==> config.mk <==
export PLATFORM = asap7
export DESIGN_NAME = vme_cmd_sequencer
export DESIGN_NICKNAME = d
export VERILOG_FILES = /design/src/rtl/vme_cmd_sequencer.sv
export SDC_FILE = /design/constraint.sdc
export NUM_CORES = 2
export LEC_CHECK = 0
export ABC_AREA = 1
export BUFFER_PORTS_ARGS = -buffer_cell BUFx2_ASAP7_75t_R
export CORE_MARGIN = 2
export CORE_UTILIZATION = 50
export CORNER = BC
export CTS_BUF_LIST = BUFx4_ASAP7_75t_R
export CTS_CLUSTER_SIZE = 30
export DETAILED_ROUTE_END_ITERATION = 10
export HOLD_SLACK_MARGIN = 3.0
export PLACE_DENSITY = 0.68
export SLEW_MARGIN = 20
export SYNTH_ARGS = -nofsm -noshare
export SYNTH_HDL_FRONTEND = slang
export SYNTH_SLANG_ARGS = --single-unit
==> constraint.sdc <==
# times in ps, capacitances in fF
create_clock -name clk -period 744 [get_ports clk]
set_input_delay 74.4 -clock clk [delete_from_list [all_inputs] [get_ports clk]]
set_output_delay 74.4 -clock clk [all_outputs]
set_load 0.5 [all_outputs]
==> src/rtl/vme_cmd_sequencer.sv <==
// Replays a programmed list of VME read/write/wait commands over the vme_cmd_rd/vme_dat_wr
// handshake, with an ack timeout and a first-word-fall-through FIFO for read-back results.
module vme_cmd_sequencer #(
    parameter int          DATA_W    = 16,
    parameter int          DEPTH     = 64,
    parameter int          RES_DEPTH = 16,
    parameter logic [31:0] CMD_MASK  = 32'h00A80000,
    parameter int          TIMEOUT   = 255
) (
    input  logic                     clk,
    input  logic                     rst,
    input  logic                     prog_we,
    input  logic [$clog2(DEPTH)-1:0] prog_addr,
    input  logic [17+DATA_W:0]       prog_data,
    input  logic                     go,
    input  logic                     abort,
    input  logic                     vme_cmd_rd,
    input  logic                     vme_dat_wr,
    input  logic [31:0]              vme_dat_reg_out,
    output logic                     start,
    output logic [31:0]              vme_cmd_reg,
    output logic [31:0]              vme_dat_reg_in,
    output logic                     busy,
    output logic                     done,
    output logic                     err_timeout,
    input  logic                     res_rd,
    output logic [15+DATA_W:0]       res_data,
    output logic                     res_empty,
    output logic                     res_ovf
);

    // state    | meaning
    // IDLE     | waiting for go
    // FETCH    | synchronous read of mem[pc]
    // DECODE   | dispatch on opcode
    // WAIT_RDY | waiting for vme_cmd_rd, then strobe the command
    // WAIT_ACK | waiting for vme_dat_wr, timer running
    // DELAY    | counting down a WAIT command
    // DONE     | sequence end, done pulses next cycle

    localparam int AW = $clog2(DEPTH);
    localparam int RW = $clog2(RES_DEPTH);
    localparam int PW = RW + 1;
    localparam int EW = 18 + DATA_W;
    localparam int TW = (TIMEOUT < 2) ? 1 : $clog2(TIMEOUT + 1);

    localparam logic [1:0] OP_END   = 2'b00;
    localparam logic [1:0] OP_WRITE = 2'b01;
    localparam logic [1:0] OP_READ  = 2'b10;
    localparam logic [1:0] OP_WAIT  = 2'b11;

    typedef enum logic [2:0] {
        S_IDLE, S_FETCH, S_DECODE, S_WAIT_RDY, S_WAIT_ACK, S_DELAY, S_DONE
    } state_t;

    state_t              state;
    logic [EW-1:0]       mem [DEPTH];
    logic [EW-1:0]       cur;
    logic [AW-1:0]       pc;
    logic [TW-1:0]       timer;
    logic [DATA_W-1:0]   count;
    logic [15+DATA_W:0]  res_mem [RES_DEPTH];
    logic [PW-1:0]       wr_ptr;
    logic [PW-1:0]       rd_ptr;

    logic [1:0]          cur_op;
    logic [DATA_W-1:0]   cur_data;
    logic [15:0]         cur_instr;
    logic [31:0]         cmd_word;
    logic [31:0]         dat_ext;
    logic                last;
    logic                go_accept;
    logic                push;
    logic                pop;
    logic                full;
    logic                rd_unused;

    assign cur_op    = cur[EW-1:EW-2];
    assign cur_data  = cur[15+DATA_W:16];
    assign cur_instr = cur[15:0];
    assign last      = (pc == AW'(DEPTH - 1));
    assign go_accept = (state == S_IDLE) && go && !abort;
    assign rd_unused = ^vme_dat_reg_out;

    always_comb begin
        cmd_word = CMD_MASK | {16'h0000, cur_instr};
        if (cur_op == OP_READ)
            cmd_word[25] = 1'b1;
        else
            cmd_word[24] = 1'b1;
        dat_ext = '0;
        dat_ext[DATA_W-1:0] = cur_data;
    end

    always_ff @(posedge clk) begin
        if (prog_we && !busy)
            mem[prog_addr] <= prog_data;
        if (state == S_FETCH)
            cur <= mem[pc];
    end

    always_ff @(posedge clk or posedge rst) begin
        if (rst) begin
            state          <= S_IDLE;
            pc             <= '0;
            timer          <= '0;
            count          <= '0;
            start          <= 1'b0;
            vme_cmd_reg    <= CMD_MASK;
            vme_dat_reg_in <= '0;
            busy           <= 1'b0;
            done           <= 1'b0;
            err_timeout    <= 1'b0;
        end else begin
            start          <= 1'b0;
            done           <= 1'b0;
            vme_cmd_reg    <= CMD_MASK;
            vme_dat_reg_in <= '0;
            if (abort && state != S_IDLE) begin
                state <= S_IDLE;
                pc    <= '0;
                busy  <= 1'b0;
            end else begin
                case (state)
                    S_IDLE: begin
                        if (go_accept) begin
                            pc          <= '0;
                            err_timeout <= 1'b0;
                            busy        <= 1'b1;
                            state       <= S_FETCH;
                        end
                    end
                    S_FETCH: state <= S_DECODE;
                    S_DECODE: begin
                        case (cur_op)
                            OP_END:  state <= S_DONE;
                            OP_WAIT: begin
                                count <= cur_data;
                                state <= S_DELAY;
                            end
                            default: state <= S_WAIT_RDY;
                        endcase
                    end
                    S_WAIT_RDY: begin
                        if (vme_cmd_rd) begin
                            start          <= 1'b1;
                            vme_cmd_reg    <= cmd_word;
                            vme_dat_reg_in <= (cur_op == OP_WRITE) ? dat_ext : '0;
                            timer          <= TW'(TIMEOUT);
                            state          <= S_WAIT_ACK;
                        end
                    end
                    S_WAIT_ACK: begin
                        // an ack in the terminal timer cycle still wins over the timeout
                        if (vme_dat_wr) begin
                            if (last) state <= S_DONE;
                            else begin
                                pc    <= pc + AW'(1);
                                state <= S_FETCH;
                            end
                        end else if (timer == '0) begin
                            err_timeout <= 1'b1;
                            state       <= S_DONE;
                        end else begin
                            timer <= timer - TW'(1);
                        end
                    end
                    S_DELAY: begin
                        if (count == '0) begin
                            if (last) state <= S_DONE;
                            else begin
                                pc    <= pc + AW'(1);
                                state <= S_FETCH;
                            end
                        end else begin
                            count <= count - DATA_W'(1);
                        end
                    end
                    S_DONE: begin
                        done  <= 1'b1;
                        busy  <= 1'b0;
                        state <= S_IDLE;
                    end
                    default: state <= S_IDLE;
                endcase
            end
        end
    end

    assign push      = (state == S_WAIT_ACK) && vme_dat_wr && (cur_op == OP_READ) && !abort;
    assign res_empty = (wr_ptr == rd_ptr);
    assign full      = (wr_ptr[RW-1:0] == rd_ptr[RW-1:0]) && (wr_ptr[RW] != rd_ptr[RW]);
    assign pop       = res_rd && !res_empty;
    assign res_data  = res_mem[rd_ptr[RW-1:0]];

    always_ff @(posedge clk) begin
        if (push && (!full || pop))
            res_mem[wr_ptr[RW-1:0]] <= {cur_instr, vme_dat_reg_out[DATA_W-1:0]};
    end

    always_ff @(posedge clk or posedge rst) begin
        if (rst) begin
            wr_ptr  <= '0;
            rd_ptr  <= '0;
            res_ovf <= 1'b0;
        end else begin
            if (push && (!full || pop))
                wr_ptr <= wr_ptr + PW'(1);
            if (pop)
                rd_ptr <= rd_ptr + PW'(1);
            if (go_accept)
                res_ovf <= 1'b0;
            else if (push && full && !pop)
                res_ovf <= 1'b1;
        end
    end

endmodule

# Word level (Yosys, flattened, before mapping)
# Memories as Yosys holds them, arrays and structs flattened. A register that Yosys moved wholly into a read port is not among the register bits.
# Index checks and enable logic that the tools add are counted.
classes:
  div_mod_pow: 0
  n_eq_ne: 25
  mux: 49
  n_bitwise: 1
  reduce_logical: 35
  n_shift: 0
  mul: 0
  magnitude_cmp: 0
  n_addsub: 5
ops:
  columns: ["operator", "count"]
  rows:
  - ["$mux 16", 6]
  - ["$mux 26", 3]
  - ["$pmux 16 s2", 1]
  - ["$mux 6", 5]
  - ["$mux 8", 3]
  - ["$mux 3", 7]
  - ["$mux 1", 18]
  - ["$pmux 3 s6", 1]
  - ["$pmux 6 s3", 1]
  - ["$logic_not 16->1", 1]
  - ["$pmux 8 s2", 1]
  - ["$sub 16x1->16 const B", 1]
  - ["$ne 2x2->1 const B", 7]
  - ["$logic_and 1x1->1", 12]
  - ["$reduce_and 4->1", 3]
  - ["$add 5x1->5 const B", 2]
  - ["$reduce_and 5->1", 2]
  - ["$eq 3x3->1 const B", 3]
  - ["$ne 3x3->1 const B", 3]
  - ["$logic_not 8->1", 1]
  - ["$reduce_bool 2->1", 4]
  - ["$sub 8x1->8 const B", 1]
  - ["$add 6x1->6 const B", 1]
  - ["$eq 3x2->1 const B", 2]
  - ["other kinds (19)", 26]
totals:
  latchBits: 0
  ff_bits: 112
  elab_cells: 130
  ramBits: 2688
  memories: 2
  in_bits: 80
  mem_bits_ro: 0
memory_table:
  columns: ["name", "depth", "width", "read_ports", "rd_ports_with_merged_regs", "wr", "line", "rtl"]
  rows:
  - ["mem", 64, 34, 1, 1, 1, "57", "logic [EW-1:0] mem [DEPTH];"]
  - ["res_mem", 16, 32, 1, 0, 1, "62", "logic [15+DATA_W:0] res_mem [RES_DEPTH];"]

# Longest topological paths before layout
depth:
  ltp_word: 8
  depth_mapped: 12
  ltp_nobuf: 10

# Worst setup path after synthesis
# Ideal clock, no wire load.
synth_timing:
  path_type: "reg-to-output"
  from: "register rd_ptr[0]"
  to: "output res_data[1]"
  t_arrival_ps: 189.1
  path_stages_with_launch: 10
  setup_slack_ps: 480.5
  required_ps: 669.6
  cell_sequence: "DFFASRHQNx1 -> BUFx2 -> INVx1 -> BUFx2 -> BUFx2 -> AO21x1 -> AO21x1 -> AO21x1 -> AO21x1 -> OAI21x1"
synth_between:
  elab_chain_len: 1
synth_rtl:
  columns: ["element", "line", "rtl"]
  rows:
  - ["start, declared", "64", "logic [PW-1:0] rd_ptr;"]
  - ["start signal, assigned", "210", "rd_ptr <= rd_ptr + PW'(1);"]
  - ["$mem_v2 16x32", null, null]
  - ["end, declared", "27", "output logic [15+DATA_W:0] res_data,"]
# No other way between the ends.

# Worst setup path after layout
layout_timing:
  from: "register rd_ptr[0]"
  to: "output res_data[18]"
# The elaborated chain is that of the path after synthesis.

==> results.sh <==
export IMPL_peakVddDrop_mv=4.95
export IMPL_r2r_start="rd_ptr[0]$_DFFE_PP0P_"
export IMPL_final_cell_area_um2=2060
export IMPL_whs_ps=18.9
export IMPL_power_density_nw_per_um2=8770
export IMPL_reg2reg_to="res_mem[9][24]$_DFFE_PP_"
export IMPL_drtAntennaViolNets=0
export IMPL_rows=233
export IMPL_ys_seq_area_share_pct=41.2
export IMPL_start_util_pct=50.3
export IMPL_multi_input_comb_area_um2=1000
export IMPL_gr_usage_all_layers_pct=12.9
export IMPL_die_h_um=67.3
export IMPL_clock_latency_ps=127
export IMPL_m4WireLength_um=6170
export IMPL_async_flop_share_pct=2.92
export IMPL_wl_um=50200
export IMPL_seqCellArea_um2=825
export IMPL_cts_tree="done"
export IMPL_min_period_ps=623
export IMPL_min_period_over_period_pct=83.7
export IMPL_post_place_ws_ps=226
export IMPL_synth_top_cell_area_share_pct=39.7
export IMPL_regMostFlops="mem"
export IMPL_cts_made_buffers=472
export IMPL_report_final_slew_viol_count=75
export IMPL_cts_sinks=2804
export IMPL_setup_violations=0
export IMPL_grt_setup_unrepaired="false"
export IMPL_core_um2=3970
export IMPL_p_switching_mw=5.91
export IMPL_required_ps=670
export IMPL_final_common_cell="DFFHQNx1"
export IMPL_drc_errors=0
export IMPL_violations="max-slew violations"
export IMPL_die_w_um=67.3
export IMPL_outcome="finished, violations left"
export IMPL_hold_violations=0
export IMPL_dp_hpwl_um=29800
export IMPL_switching_share_pct=32.8
export IMPL_wl_m2_um=19400
export IMPL_stdcell_count=16700
export IMPL_fin_worst_skew_ps=9.79
export IMPL_vias_per_cell=8.31
export IMPL_finalPower_mw=18.0
export IMPL_r2r_slack_ps=218
export IMPL_cts_repair_resized=0
export IMPL_grt_pass1_vias=118000
export IMPL_yosysTopAreaCell="DFFHQNx1"
export IMPL_fillCellCount=21000
export IMPL_io_pins=182
export IMPL_h_tree_depth=5
export IMPL_setup_tns_ps=0
export IMPL_clock_power_share_pct=24.2
export IMPL_syn_area_um2=2000
export IMPL_p_seq_share_pct=44.1
export IMPL_comb_power_share_pct=31.7
export IMPL_whs_endpoint="mem[51][9]$_DFFE_PP_"
export IMPL_drt_iter0_drc=2547
export IMPL_final_cell_mix="DFFHQNx1, AO21x1, NAND2x1"
export IMPL_nets=15800
export IMPL_postLayoutCoreUtil_pct=51.7
export IMPL_postPlaceCellArea_um2=1960
export IMPL_wl_m3_um=23600
export IMPL_synthDistinctLibCells=39
export IMPL_hold_path_startpoint="prog_data[9]"
export IMPL_cp_max_fo=70
export IMPL_grt_pass1_wl_um=72600
export IMPL_ff2ff_path_depth=9
export IMPL_intPower_mw=12.1
export IMPL_setup_ws_ps=121
export IMPL_maxCapViolCount=0
export IMPL_gp_congestion=0.576
export IMPL_dpl_cell_count=15600
export IMPL_synthCells=15900
export IMPL_arrival_ps=549
export IMPL_cts_buffer_depth=4
export IMPL_worst_slew_pin_slew_ps=358
export IMPL_dieArea_um2=4520
export IMPL_ys_ff_latch=2804
export IMPL_drive_above_1_share_pct=20.0
export IMPL_path_class="reg2out"
export IMPL_end_kind="output pin"
export IMPL_vias=139000
export IMPL_start_kind="flop"
export IMPL_place_port_buffers=135
export IMPL_dr_pass1_iters=6
export IMPL_wl_per_cell_um=3.01
export IMPL_ys_flop_type="DFFHQNx1"
export IMPL_grt_start_max_net_pins=124
export IMPL_n_antenna_cell=0
export IMPL_hold_depth=3
export IMPL_p_leak_nw=1330
export IMPL_syn_avg_cell_area_um2=0.126
export IMPL_ys_warn_count=1
export IMPL_min_path_type="in2reg"
export IMPL_max_slew_margin_pct=-11.9
export IMPL_cts_root_buffer="BUFx4"
export IMPL_clk_pin_slew_ps=13
export IMPL_timing_fmax_ghz=1.61
export IMPL_overflow=0
export IMPL_largest_reg_flops=2176
export IMPL_synth_area_top_cells="DFFHQNx1, AO21x1, OAI21x1"
export IMPL_area_growth_pct=2.76
synthesized netlist by cell type, types with 3 or more instances:
cell type    number
BUFx3           102
OR4x1             5
AOI211x1        117
OAI21x1        1583
BUFx4            11
OA21x2         1588
AO21x1         2282
DFFASRHQNx1      82
NAND3x1          33
AND4x1            4
OAI22x1           3
AO221x1          13
AND3x1           82
AOI21x1         839
AND2x2           50
DFFHQNx1       2722
BUFx5            25
AOI22x1          26
BUFx2          1315
NAND2x2           7
XOR2x2           15
NOR2x1         1435
XNOR2x2           3
BUFx6f           13
NAND2x1        2014
BUFx4f           13
INVx1          1500
AO22x1           13
cells by family after synthesis:
group                  share of synthesized area [%]
AND/OR/NAND/NOR                                 16.1
AO/OA/AOI/OAI                                   33.6
other                                        0.00437
buffers and inverters                           8.90
XOR/XNOR                                       0.162
flip-flops                                      41.2
worst max-delay path, cell delays in order (launching register included):
cell,delay [ps]
DFFASRHQNx1,106
INVx3,89
BUFx3,61
AO21x1,30
AO21x1,16
AO21x1,18
NAND2x1,8
AO22x1,27
BUFx2,19
layer usage:
metal / vias up / global-route usage [%] / share of wire (%)
M4: 891 / 3.19 / 12
M6: 0 / 0 / 0.030
M2: 78100 / 32.2 / 39
M5: 14 / 1.86 / 2.1
M3: 8338 / 25.8 / 47
M7: - / 0 / 0
M1: 51200 / - / -
power by group through the flow:
stage / combinational (mW) / sequential [mW] / clock, mW
after global routing: 5.94 / 7.99 / 4.57
after global placement: 5.55 / 8.13 / 0
after floorplan: 5.07 / 7.99 / 0
after CTS: 5.63 / 7.94 / 4.37
final: 5.71 / 7.94 / 4.37
after detailed placement: 5.57 / 8.13 / 0
worst max-delay path by stage:
| stage | startpoint | end | slack, ps | cells past startpoint |
|---|---|---|---|---|
| after floorplan | rd_ptr[0]$_DFFE_PP0P_ | res_data[1] | 480 | 9 |
| after global placement | rd_ptr[0]$_DFFE_PP0P_ | res_mem[9][30]$_DFFE_PP_ | 229 | 9 |
| after detailed placement | rd_ptr[0]$_DFFE_PP0P_ | res_mem[9][24]$_DFFE_PP_ | 226 | 9 |
| after CTS | rd_ptr[0]$_DFFE_PP0P_ | res_data[16] | 115 | 8 |
| after global routing | rd_ptr[0]$_DFFE_PP0P_ | res_data[16] | 98 | 8 |
| final | rd_ptr[0]$_DFFE_PP0P_ | res_data[18] | 121 | 8 |
layout make-up:
| type | count | area share [%] |
|---|---|---|
| clock buffers | 699 | 3.47 |
| tie cells | 112 | 0.238 |
| inverters | 1503 | 3.22 |
| well taps | 701 | 0.994 |
| clock inverters | 71 | 0.223 |
| repair buffers | 664 | 3.00 |
| flip-flops and latches | 2804 | 40.1 |
| multi-input cells | 10100 | 48.7 |
repair_timing:
item	4_1_cts	5_1_grt
endpoints found under the hold margin	1364	0
hold buffers	241	0
setup buffers	0	0
Note: power is estimated with default switching activity, not from simulation.
